[config.mk]
export PLATFORM = ihp-sg13g2
export DESIGN_NAME = keypad_debounce
export DESIGN_NICKNAME = d
export VERILOG_FILES = /design/src/rtl/keypad_debounce.sv
export SDC_FILE = /design/constraint.sdc
export NUM_CORES = 1
export LEC_CHECK = 0
export BUFFER_PORTS_ARGS = -buffer_cell sg13g2_buf_2
export CORE_MARGIN = 20
export CORE_UTILIZATION = 60
export CTS_CLUSTER_SIZE = 7
export DETAILED_ROUTE_END_ITERATION = 12
export PLACE_DENSITY = 0.84
export SLEW_MARGIN = 20
export SYNTH_ARGS = -nofsm -noshare
export SYNTH_HDL_FRONTEND = slang
export SYNTH_SLANG_ARGS = --single-unit
[constraint.sdc]
create_clock -name CLK -period 1.93 [get_ports CLK]
set_input_delay 0.2895 -clock CLK [delete_from_list [all_inputs] [get_ports CLK]]
set_output_delay 0.2895 -clock CLK [all_outputs]
set_load 0.02 [all_outputs]
[src/rtl/keypad_debounce.sv]
// Keypad input conditioning: per-key synchroniser, independent debounce counter,
// clean level, press/release strobes and a priority-encoded "new press" event.
module keypad_debounce #(
  parameter int N_KEYS          = 12,
  parameter int SYNC_STAGES     = 2,
  parameter int DEBOUNCE_CYCLES = 50000,
  parameter int ACTIVE_HIGH     = 1
) (
  input  logic              CLK,
  input  logic              RST,
  input  logic [N_KEYS-1:0] key_raw,
  output logic [N_KEYS-1:0] key_level,
  output logic [N_KEYS-1:0] key_press,
  output logic [N_KEYS-1:0] key_release,
  output logic              press_valid,
  output logic [3:0]        press_code,
  output logic              multi_press
);

  localparam int CW = ($clog2(DEBOUNCE_CYCLES) < 1) ? 1 : $clog2(DEBOUNCE_CYCLES);
  localparam logic [CW-1:0]     CNT_MAX = CW'(DEBOUNCE_CYCLES - 1);
  localparam logic [N_KEYS-1:0] ONE     = N_KEYS'(1);

  logic [N_KEYS-1:0] r_sync [SYNC_STAGES];
  logic [CW-1:0]     r_cnt  [N_KEYS];
  logic [CW-1:0]     w_cnt_nxt [N_KEYS];

  logic [N_KEYS-1:0] w_in;
  logic [N_KEYS-1:0] w_s;
  logic [N_KEYS-1:0] w_level_nxt;
  logic [N_KEYS-1:0] w_press;
  logic [N_KEYS-1:0] w_release;
  logic              w_any;
  logic              w_multi;
  logic              w_found;
  logic [3:0]        w_code;

  assign w_in = (ACTIVE_HIGH != 0) ? key_raw : ~key_raw;
  assign w_s  = r_sync[SYNC_STAGES-1];

  always_ff @(posedge CLK) begin
    if (RST) begin
      r_sync <= '{default: '0};
    end else begin
      r_sync[0] <= w_in;
      for (int unsigned i = 1; i < SYNC_STAGES; i++) begin
        r_sync[i] <= r_sync[i-1];
      end
    end
  end

  always_comb begin
    w_level_nxt = key_level;
    w_press     = '0;
    w_release   = '0;
    for (int unsigned i = 0; i < N_KEYS; i++) begin
      w_cnt_nxt[i] = r_cnt[i];
      if (w_s[i] == key_level[i]) begin
        w_cnt_nxt[i] = '0;
      end else if (r_cnt[i] == CNT_MAX) begin
        w_level_nxt[i] = w_s[i];
        w_cnt_nxt[i]   = '0;
        w_press[i]     = w_s[i];
        w_release[i]   = ~w_s[i];
      end else begin
        w_cnt_nxt[i] = r_cnt[i] + 1'b1;
      end
    end
  end

  // Encoder works on the next-state strobes so the event lines up with key_press.
  always_comb begin
    w_any   = |w_press;
    w_code  = press_code;
    w_found = 1'b0;
    for (int unsigned i = 0; i < N_KEYS; i++) begin
      if (w_press[i] && !w_found) begin
        w_code  = 4'(i);
        w_found = 1'b1;
      end
    end
    // Clearing the lowest set bit leaves something only if more than one bit was set.
    w_multi = w_any && ((w_press & (w_press - ONE)) != '0);
  end

  always_ff @(posedge CLK) begin
    if (RST) begin
      r_cnt       <= '{default: '0};
      key_level   <= '0;
      key_press   <= '0;
      key_release <= '0;
      press_valid <= 1'b0;
      press_code  <= '0;
      multi_press <= 1'b0;
    end else begin
      r_cnt       <= w_cnt_nxt;
      key_level   <= w_level_nxt;
      key_press   <= w_press;
      key_release <= w_release;
      press_valid <= w_any;
      press_code  <= w_code;
      multi_press <= w_multi;
    end
  end

endmodule

* After elaboration in Yosys (flattened, before gate mapping)
Cells that the tools add are included.
** Storage, ports and cells
- Register bits after elaboration :: 258
- Input bits :: 14
- Output and inout bits :: 42
- Word-level logic and storage cells :: 228
** Operators by class
- Add/subtract/negate cells :: 13
- Equality and inequality tests :: 24
- Muxes and demuxes :: 47
- Bitwise logic cells :: 37
- Reductions and logical operators :: 64
** Operators with widths (count)
- adder 16 x 1 -> 16 bit, second input constant :: 12
- equality test 16 bit, second input constant :: 12
- OR reduction 3 bit :: 24
- 2-to-1 mux 4 bit :: 12
- NOT 1 bit :: 36
- 2-to-1 mux 1 bit :: 35
- AND reduction 2 bit :: 12
- nonzero test 12 bit :: 2
- bitwise AND 12 bit :: 1
- equality test 1 bit :: 12
- logical AND 1 bit :: 12
- OR reduction 12 bit :: 1
- subtractor 12 x 1 -> 12 bit, second input constant :: 1
- logical NOT 1 bit :: 11
- nonzero test 8 bit :: 1
- OR reduction 5 bit :: 1

* Logic depth before layout (Yosys ltp)
Gate-level depths: netlist of run 1.
- Depth in word-level cells :: 37
- Gate-level depth with buffers :: 10

* Least setup slack after synthesis of run 1
Ideal clock, no wire load.
- Kind :: register -> register
- Start point :: register r_cnt[113] (netlist name)
- End point :: register r_cnt[127] (netlist name)
- Setup time :: 122 ps
- Data arrival time :: 1280 ps
- Data required time :: 1808 ps
- Path slack :: 529 ps
- Cell stages (with the launch flop) :: 10
- Period minus slack after synthesis :: 1401 ps
- Cell sequence :: dfrbpq_1 > and4_1 > buf_8 > nand4_1 > nor2_2 > and4_1 > buf_8 > nand4_1 > xor2_1 > nor2_2
** On the way
- Cells in the longest elaborated chain, start to end :: 2
- Elaborated cells between the ends (all ways) :: 3
** RTL lines
- from (decl) :: RTL line 25 : logic [CW-1:0] r_cnt [N_KEYS];
- from (signal assigned) :: RTL line 96 : r_cnt <= w_cnt_nxt;
- branches (longest 2 deep; another with adder 16 x 1 -> 16 bit)
Parallel ways; which one is timed is not known.
A chain may end at the register's enable or synchronous reset.

* Worst setup path after layout of run 1
- Start point :: register r_cnt[54] (netlist name)
- End point :: register multi_press
** On the way
- Cells in the longest elaborated chain, start to end :: 7
- Elaborated cells between the ends (all ways) :: 8
** RTL lines
- equality test 16 bit (*) :: RTL line 60 : end else if (r_cnt[i] == CNT_MAX) begin
- 2-to-1 mux 1 bit (*) :: RTL line 60
- 2-to-1 mux 1 bit (*) :: RTL line 58 : if (w_s[i] == key_level[i]) begin
- subtractor 12 x 1 -> 12 bit :: RTL line 83 : w_multi = w_any && ((w_press & (w_press - ONE)) != '0);
- bitwise AND 12 bit :: RTL line 83
- nonzero test 12 bit :: RTL line 83
- logical AND 1 bit (*) :: RTL line 83
- to (signal assigned) :: RTL line 102 : multi_press <= w_multi;
- to (decl) :: RTL line 17 : output logic multi_press
Every way passes the cells marked *; elsewhere a longest branch is shown, timed or not.

==> results of run 1 <==
cell usage after synthesis (9+ instances only):
master,count
dfrbpq_1,258
nor2_1,221
xor2_1,92
xnor2_1,89
nand2_1,83
nand3_1,49
nor2b_1,47
inv_1,34
buf_1,32
nand2b_1,31
nand4_1,29
and4_1,28
and2_1,24
nor3_1,21
nor4_1,19
a21oi_1,15
buf_2,14
or2_1,14
and3_1,11
mux2_1,11
nor2_2,10
o21ai_1,9
state kept, by name, summed over array words and instances (netlist names), 4 cells and up:
name	cells
key_level	12
key_press	12
key_release	12
press_code	4
r_cnt	192
r_sync	12
w_s	12
metal layers:
metal | share of wire, % | vias up
Metal4 | 2.8 | 0
Metal1 | - | 4509
Metal2 | 58 | 3542
Metal3 | 39 | 141
Metal5 | 0 | -
cell type report:
type | count | share of cell area, %
Sequential cell | 258 | 48.48
Multi-Input combinational cell | 833 | 32.80
Clock buffer | 49 | 7.773
Tie cell | 258 | 7.182
Timing Repair Buffer | 95 | 3.041
Inverter | 34 | 0.7098
Clock inverter | 1 | 0.02088
path summary, 6_finish.rpt:
path | from | end | slack (ns)
max | r_cnt[54]$_SDFF_PP0_ | multi_press$_SDFF_PP0_ | 0.37
min | key_raw[7] | r_sync[19]$_SDFF_PP0_ | 0.14
max reg2reg | r_cnt[54]$_SDFF_PP0_ | multi_press$_SDFF_PP0_ | 0.37
min reg2reg | r_sync[14]$_SDFF_PP0_ | w_s[2]$_SDFF_PP0_ | 0.26
power by group through the flow:
stage               combinational, mW  clock, mW  sequential, mW
finish                          0.148       4.91            7.29
detailed placement              0.136          0            7.35
floorplan                       0.107          0            7.34
global route                    0.171       5.16            7.29
CTS                             0.138       4.97            7.29
global placement                0.134          0            7.35
logic make-up after synthesis:
group	count (synthesis)	synth area share, %
AND/OR/NAND/NOR	609	24.56
other	1	0.03303
XOR/XNOR	181	11.96
AO/OA/AOI/OAI	32	1.486
flip-flops	258	57.52
multiplexers	11	0.9083
buffers and inverters	91	3.534
per-stage QoR:
| stage | hold slack (ns) | setup WS [ns] | utilization [%] |
|---|---|---|---|
| 2_1_floorplan | 0.2464 | 0.5287 | - |
| 3_3_place_gp | 0.2494 | 0.4337 | 67.94 |
| 3_5_place_dp | 0.2510 | 0.4076 | 67.94 |
| 4_1_cts | 0.1221 | 0.3748 | 73.68 |
| 5_1_grt | 0.1122 | 0.2431 | 73.68 |
| 6_report | 0.1383 | 0.3718 | 73.68 |
==> flow_metrics.py, run 1 <==
metrics = {
    "outcome": {
        "status": "completed",
    },
    "worst_hold_path": {
        "hold_depth": 2,
        "hold_path_class": "input port to flop",
    },
    "setup_path": {
        "crit_slowest_cell": "nand4_1",
        "cp_num_cells": 7,
        "cpMostUsedCell": "a221oi_1",
        "critPathArrivalTime_ns": 1.72,
        "crit_type": "flop to flop",
        "cp.required_ns": 2.10,
        "cp_max_fo": 6,
        "end_kind": "flop",
        "path_cells": "inv_1, nor4_1, nand4_1, a21o_1, a221oi_1, a221oi_1, o21ai_1",
        "worst-path-buf-inv": 1,
        "slowest_delay_ns": 0.40,
        "cp_top_family": "simple AND/OR/NAND/NOR gates",
        "r2r_cells": 7,
        "startpoint_type": "flop",
    },
    "timing": {
        "fanout_violations": 0,
        "drv_slew": 0,
        "slew_headroom_pct": 84.76,
        "finalHoldViolCount": 0,
        "tightestPinTransition_ns": 0.3821,
        "rsz0062_at_grt": "false",
        "max_clock_freq_mhz": 641.8,
        "fin_setup_tns_ns": 0,
        "period_minus_slack_ns": 1.558,
        "final-setup-viol-count": 0,
        "timing.clock.skew_ns": 0.004827,
        "period_share_pct": 80.73,
    },
    "global_routing": {
        "use_metal2_pct": 21.19,
        "gr-usage-all-layers_pct": 7.942,
        "grt_pass1_vias": 8499,
        "use_metal3_pct": 11.39,
        "grt_max_degree": 9,
        "top_usage_layer": "Metal2",
        "grt_use_metal4_pct": 0.3085,
        "antenna_found_initial": 0,
        "grt_overflow": 0,
        "grt_pass1_wl_mm": 52.41,
    },
    "cells_and_area": {
        "nFillCells": 1469,
        "fin_area_um2": 26070,
        "n_antenna_cell": 0,
        "syn_to_final_growth_pct": 18.65,
        "multiInputGateArea_um2": 8551,
        "layout.cells.non_filler": 1528,
        "fin_nets": 1540,
        "final_cell_mix": "258 x dfrbpq_1, 258 x tiehi, 221 x nor2_1",
        "ff_latch_area_um2": 12640,
        "drive_above_1_share_pct": 8.377,
    },
    "synth": {
        "synth_top_area_share_pct": 57.52,
        "postSynthCellCount": 1183,
        "synth_flop_cell": "dfrbpq_1",
        "ys.warnings.count": 1,
        "ys_ff_latch": 258,
        "synth.avg_cell_area_um2": 18.57,
        "synth_area_leader_cell": "dfrbpq_1",
        "yosysUniqueCellTypes": 35,
        "yosysSeqAreaShare_pct": 57.52,
        "synth_area_leaders": "dfrbpq_1 58%, nor2_1 7.3%, xor2_1 6.1%",
        "synthesis.area_um2": 21970,
    },
    "route": {
        "routed_wl_mm": 31.62,
        "antenna_left": 0,
        "dr_total_vias": 8192,
        "wl_metal4_um": 892,
        "wire_per_inst_um": 20.69,
        "dr.pass1.iters": 4,
        "wl_metal2_mm": 18.29,
        "vias_per_cell": 5.361,
        "metal3_length_mm": 12.44,
        "post-route-drc-count": 0,
        "drt_first_iter_violations": 457,
    },
    "floorplanning": {
        "tapCellCount": 0,
        "die_y_um": 231.4,
        "num_rows": 49,
        "die_x_um": 231.4,
        "dieArea_um2": 53530,
        "start_util_pct": 62.10,
        "pin_count": 56,
        "core_um2": 35380,
    },
    "pwr": {
        "p_comb_share_pct": 1.2,
        "ir_drop_uv": 9463,
        "power_mw": 12.35,
        "intPower_mw": 10.66,
        "clockPowerShare_pct": 39.8,
        "p_leak_nw": 737.6,
        "cellPowerDensity_nw_per_um2": 473.7,
        "swShare_pct": 13.72,
        "p_seq_share_pct": 59.0,
        "p_sw_mw": 1.694,
    },
    "clock_tree": {
        "cts_setup_buffers": 0,
        "cts_hold_buf": 0,
        "cts_buffer_depth": 3,
        "cts_tree": "built",
        "cts_buffers": 46,
        "h-tree-depth": 3,
        "clock_sinks": 258,
        "cts_resized": 0,
        "clock_latency_ns": 0.30,
        "root_buffer": "buf_8",
        "clk_pin_slew_ns": 0.02,
    },
    "place": {
        "post-dp-hpwl_mm": 23.12,
        "gp_congestion": 0.5104,
        "place_area_um2": 24040,
        "dp.cells": 1478,
        "io_buffers": 55,
    },
    "run": {
        "maxCapViolations": 0,
    },
}
(Power assumes the default switching activity.)
==> run 2, diff against run 1 <==
clock period = 1.55 ns   (was 1.93 ns; I/O delays follow)
==> flow_metrics.py, run 2 (synthesized netlist as in run 1, its figures left out) <==
metrics = {
    "clock_tree": {
        "clock_latency_ns": 0.30,
        "cts_hold_buf": 0,
        "root_buffer": "buf_8",
        "cts_buffers": 46,
        "clk_pin_slew_ns": 0.02,
        "h-tree-depth": 3,
        "clock_sinks": 258,
        "cts_tree": "built",
        "cts_buffer_depth": 3,
    },
    "setup_path": {
        "cp_top_family": "simple AND/OR/NAND/NOR gates",
        "r2r_end": "r_cnt[159]$_SDFF_PP0_",
        "critPathArrivalTime_ns": 1.68,
        "r2r_cells": 7,
        "crit_slowest_cell": "and4_2",
        "worst-path-buf-inv": 0,
        "startpoint_type": "flop",
        "r2r-start": "r_cnt[144]$_SDFF_PP0_",
        "cp.required_ns": 1.72,
        "r2r_slack_ns": 0.04,
        "cp_max_fo": 6,
        "path_cells": "and4_2, nand4_1, nor2_2, and4_1, nand3_1, xor2_1, nor2_1",
        "slowest_delay_ns": 0.25,
        "crit_type": "flop to flop",
        "end_kind": "flop",
    },
    "cells_and_area": {
        "drive_above_1_share_pct": 8.939,
        "nFillCells": 1478,
        "fin_nets": 1567,
        "fin_util_pct": 74.33,
        "n_antenna_cell": 0,
        "regMostFlops": "r_cnt",
        "syn_to_final_growth_pct": 19.68,
        "ff_latch_area_um2": 12640,
        "largest_reg_flops": 192,
        "final_cell_mix": "258 x dfrbpq_1, 258 x tiehi, 220 x nor2_1",
        "multiInputGateArea_um2": 8573,
    },
    "timing": {
        "finalHoldViolCount": 0,
        "period_share_pct": 97.15,
        "tightestPinTransition_ns": 0.3036,
        "timing.clock.skew_ns": 0.006792,
        "final-setup-viol-count": 0,
        "drv_slew": 0,
        "hold_slack_ns": 0.08016,
        "slew_headroom_pct": 87.89,
        "period_minus_slack_ns": 1.506,
        "max_clock_freq_mhz": 664.1,
        "setup_slack_ns": 0.04419,
        "fanout_violations": 0,
    },
    "global_routing": {
        "grt_pass1_vias": 8435,
        "antenna_found_initial": 0,
        "use_metal2_pct": 22.14,
        "use_metal3_pct": 11.19,
        "grt_overflow": 0,
        "top_usage_layer": "Metal2",
        "grt_pass1_wl_mm": 52.91,
        "grt_use_metal4_pct": 0.3491,
        "grt_max_degree": 9,
        "gr-usage-all-layers_pct": 8.103,
    },
    "outcome": {
        "status": "completed",
    },
    "worst_hold_path": {
        "hold_path_end": "r_sync[19]$_SDFF_PP0_",
        "hold_path_class": "input port to flop",
        "hold_depth": 2,
        "hold_path_startpoint": "key_raw[7]",
    },
    "floorplanning": {
        "die_x_um": 231.4,
        "start_util_pct": 62.10,
        "die_y_um": 231.4,
        "dieArea_um2": 53530,
        "pin_count": 56,
        "num_rows": 49,
        "tapCellCount": 0,
        "core_um2": 35380,
    },
    "pwr": {
        "p_sw_mw": 2.118,
        "p_seq_share_pct": 59.0,
        "clockPowerShare_pct": 39.8,
        "intPower_mw": 13.27,
        "swShare_pct": 13.77,
        "p_comb_share_pct": 1.2,
        "cellPowerDensity_nw_per_um2": 585.0,
        "p_leak_nw": 723.2,
        "ir_drop_uv": 11350,
    },
    "route": {
        "wire_per_inst_um": 21.12,
        "post-route-drc-count": 0,
        "vias_per_cell": 5.370,
        "dr.pass1.iters": 4,
        "drt_first_iter_violations": 480,
        "dr_total_vias": 8351,
        "routed_wl_mm": 32.85,
        "antenna_left": 0,
    },
    "place": {
        "post-dp-hpwl_mm": 24.18,
        "io_buffers": 55,
        "gp_congestion": 0.5105,
        "place_ws_ns": 0.08527,
    },
    "run": {
        "maxCapViolations": 0,
    },
}
[run 2: how the worst max path moves through the flow]
stage	startpoint	endpoint	slack, ns	depth (start not counted)
2_1_floorplan	r_cnt[113]$_SDFF_PP0_	r_cnt[127]$_SDFF_PP0_	0.15	9
3_3_place_gp	r_cnt[160]$_SDFF_PP0_	r_cnt[175]$_SDFF_PP0_	0.13	8
5_1_grt	r_cnt[144]$_SDFF_PP0_	r_cnt[159]$_SDFF_PP0_	-0.07	7
6_report	r_cnt[144]$_SDFF_PP0_	r_cnt[159]$_SDFF_PP0_	0.04	7
3_5_place_dp	r_cnt[112]$_SDFF_PP0_	r_cnt[127]$_SDFF_PP0_	0.09	7
4_1_cts	r_cnt[112]$_SDFF_PP0_	r_cnt[127]$_SDFF_PP0_	0.05	7
[run 2: timing repair]
action | CTS | global route
setup buffers | 0 | 4
gates resized for setup | 0 | 7
endpoints found under the setup margin | 0 | 9
endpoints found under the hold margin | 0 | 0
[run 2: stage by stage]
step	std cells	TNS, ns	total power [mW]	instance area, µm²
final	1555	0	15.39	26300
after global routing	1555	-0.09662	15.71	26300
after CTS	1551	0	15.43	26250
after detailed placement	1501	0	9.318	24210
after global placement	1501	0	9.314	24210
after floorplan	1440	0	9.276	23840
[run 2: power groups by stage]
stage | Combinational [mW] | Clock [mW] | Sequential, mW
after floorplan | 0.133 | 0 | 9.14
after global placement | 0.168 | 0 | 9.15
after detailed placement | 0.170 | 0 | 9.15
after CTS | 0.171 | 6.18 | 9.08
after global routing | 0.213 | 6.42 | 9.08
final | 0.185 | 6.12 | 9.08
[run 2: final cells by class]
class / count / share of cell area, %
clock buffer: 49 / 7.706
clock inverter: 1 / 0.02070
inverter: 34 / 0.7037
multi-input combinational: 833 / 32.60
sequential: 258 / 48.06
tie: 258 / 7.120
timing repair buffer: 122 / 3.794
[run 2: metal layers]
layer	wire, µm	up-vias
Metal1	-	4555
Metal2	19520	3637
Metal3	12270	159
Metal4	1061	0
Metal5	0	-
[run 2: worst reg2reg max path: stages, from the launching register on]
cell and delay, ns:
dfrbpq_1 0.23, and4_2 0.25, nand4_1 0.24, nor2_2 0.11, and4_1 0.22, nand3_1 0.14
xor2_1 0.13, nor2_1 0.06
==> run 3, diff against run 2 <==
HOLD_SLACK_MARGIN = 0.15   (was unset)
==> flow_metrics.py, run 3 (synthesized netlist as in run 1, its figures left out) <==
metrics = {
    "outcome": {
        "status": "completed",
    },
    "pwr": {
        "power_mw": 15.40,
        "p_leak_nw": 717.7,
        "cellPowerDensity_nw_per_um2": 581.2,
        "ir_drop_uv": 11350,
    },
    "floorplanning": {
        "tapCellCount": 0,
        "die_x_um": 231.4,
        "core_um2": 35380,
        "num_rows": 49,
        "pin_count": 56,
        "start_util_pct": 62.10,
        "dieArea_um2": 53530,
        "die_y_um": 231.4,
    },
    "worst_hold_path": {
        "hold_path_class": "flop to flop",
        "hold_depth": 1,
        "hold_path_startpoint": "r_sync[15]$_SDFF_PP0_",
        "hold_path_end": "w_s[3]$_SDFF_PP0_",
    },
    "global_routing": {
        "grt_pass1_vias": 8458,
        "grt_max_degree": 9,
        "antenna_found_initial": 0,
        "gr-usage-all-layers_pct": 8.156,
        "grt_overflow": 0,
        "grt_pass1_wl_mm": 53.20,
    },
    "timing": {
        "drv_slew": 0,
        "fanout_violations": 0,
        "timing.clock.skew_ns": 0.006402,
        "final-setup-viol-count": 0,
        "period_minus_slack_ns": 1.497,
        "finalHoldViolCount": 0,
        "tightestPinTransition_ns": 0.3102,
        "slew_headroom_pct": 87.63,
        "max_clock_freq_mhz": 667.9,
        "period_share_pct": 96.59,
    },
    "cells_and_area": {
        "regMostFlops": "r_cnt",
        "layout.cells.non_filler": 1567,
        "drive_above_1_share_pct": 8.870,
        "largest_reg_flops": 192,
        "final_cell_mix": "258 x dfrbpq_1, 258 x tiehi, 220 x nor2_1",
        "fin_nets": 1579,
        "nFillCells": 1456,
        "syn_to_final_growth_pct": 20.58,
        "n_antenna_cell": 0,
    },
    "setup_path": {
        "r2r_slack_ns": 0.05,
        "crit_type": "flop to flop",
        "worst-path-buf-inv": 0,
        "cp_top_family": "simple AND/OR/NAND/NOR gates",
        "cp.required_ns": 1.72,
        "cp_max_fo": 6,
        "slowest_delay_ns": 0.25,
        "r2r_end": "r_cnt[159]$_SDFF_PP0_",
        "critPathArrivalTime_ns": 1.67,
        "startpoint_type": "flop",
        "end_kind": "flop",
        "path_cells": "and4_2, nand4_1, nor2_2, and4_1, nand3_1, xor2_1, nor2_1",
        "r2r_cells": 7,
        "crit_slowest_cell": "and4_2",
        "r2r-start": "r_cnt[144]$_SDFF_PP0_",
    },
    "place": {
        "dp.cells": 1501,
        "gp_congestion": 0.5105,
        "io_buffers": 55,
        "post-dp-hpwl_mm": 24.18,
    },
    "clock_tree": {
        "h-tree-depth": 3,
        "clk_pin_slew_ns": 0.02,
        "cts_buffers": 46,
        "cts_buffer_depth": 3,
        "clock_sinks": 258,
        "root_buffer": "buf_8",
        "cts_tree": "built",
        "clock_latency_ns": 0.30,
    },
    "run": {
        "maxCapViolations": 0,
    },
    "route": {
        "drt_first_iter_violations": 399,
        "top_layer": "Metal5",
        "wl_metal2_mm": 19.68,
        "routed_wl_mm": 33.01,
        "wl_metal4_mm": 1.043,
        "dr_total_vias": 8397,
        "dr.pass1.iters": 5,
        "antenna_left": 0,
        "wire_per_inst_um": 21.06,
        "vias_per_cell": 5.359,
        "post-route-drc-count": 0,
        "metal3_length_mm": 12.27,
    },
}
run 3: layout make-up:
cell class / instances / area (µm²) / area share [%]
inverter: 34 / 185.1 / 0.6985
clock inverter: 1 / 5.443 / 0.02054
clock buffer: 49 / 2027 / 7.649
timing repair buffer: 134 / 1194 / 4.506
multi-input combinational: 833 / 8573 / 32.36
sequential: 258 / 12640 / 47.70
tie: 258 / 1872 / 7.067
run 3: per-layer routing:
metal	global-route usage, %	vias to the layer above
Metal1	-	4584
Metal2	22.44	3654
Metal3	11.14	157
Metal4	0.3491	2
Metal5	0	-
run 3: what timing repair did:
action,CTS,global route
endpoints found under the hold margin,12,0
endpoints found under the setup margin,0,9
gates resized for setup,0,7
setup buffers,0,4
hold buffers,12,0
run 3: how the worst max path moves through the flow:
stage	startpoint	end	slack (ns)	cells after the start
after floorplan	r_cnt[113]$_SDFF_PP0_	r_cnt[127]$_SDFF_PP0_	0.15	9
after global placement	r_cnt[160]$_SDFF_PP0_	r_cnt[175]$_SDFF_PP0_	0.13	8
after detailed placement	r_cnt[112]$_SDFF_PP0_	r_cnt[127]$_SDFF_PP0_	0.09	7
after CTS	r_cnt[112]$_SDFF_PP0_	r_cnt[127]$_SDFF_PP0_	0.05	7
after global routing	r_cnt[144]$_SDFF_PP0_	r_cnt[159]$_SDFF_PP0_	-0.07	7
final	r_cnt[144]$_SDFF_PP0_	r_cnt[159]$_SDFF_PP0_	0.05	7
run 3: power breakdown:
part | total [mW] | switching [mW] | internal, mW
combinational | 0.204 | 0.141 | 0.0631
clock | 6.12 | 1.96 | 4.16
sequential | 9.08 | 0.0163 | 9.06
run 3: through the flow:
step / hold WS [ns] / setup slack (ns) / util (%) / instance area, µm² / setup TNS (ns)
final: 0.2589 / 0.05287 / 74.88 / 26500 / 0
after global routing: 0.2630 / -0.06739 / 74.88 / 26500 / -0.09662
after CTS: 0.2567 / 0.04928 / 74.73 / 26440 / 0
after global placement: 0.2489 / 0.1338 / 68.43 / 24210 / 0
after detailed placement: 0.2514 / 0.08527 / 68.43 / 24210 / 0
after floorplan: 0.2464 / 0.1487 / - / 23840 / 0
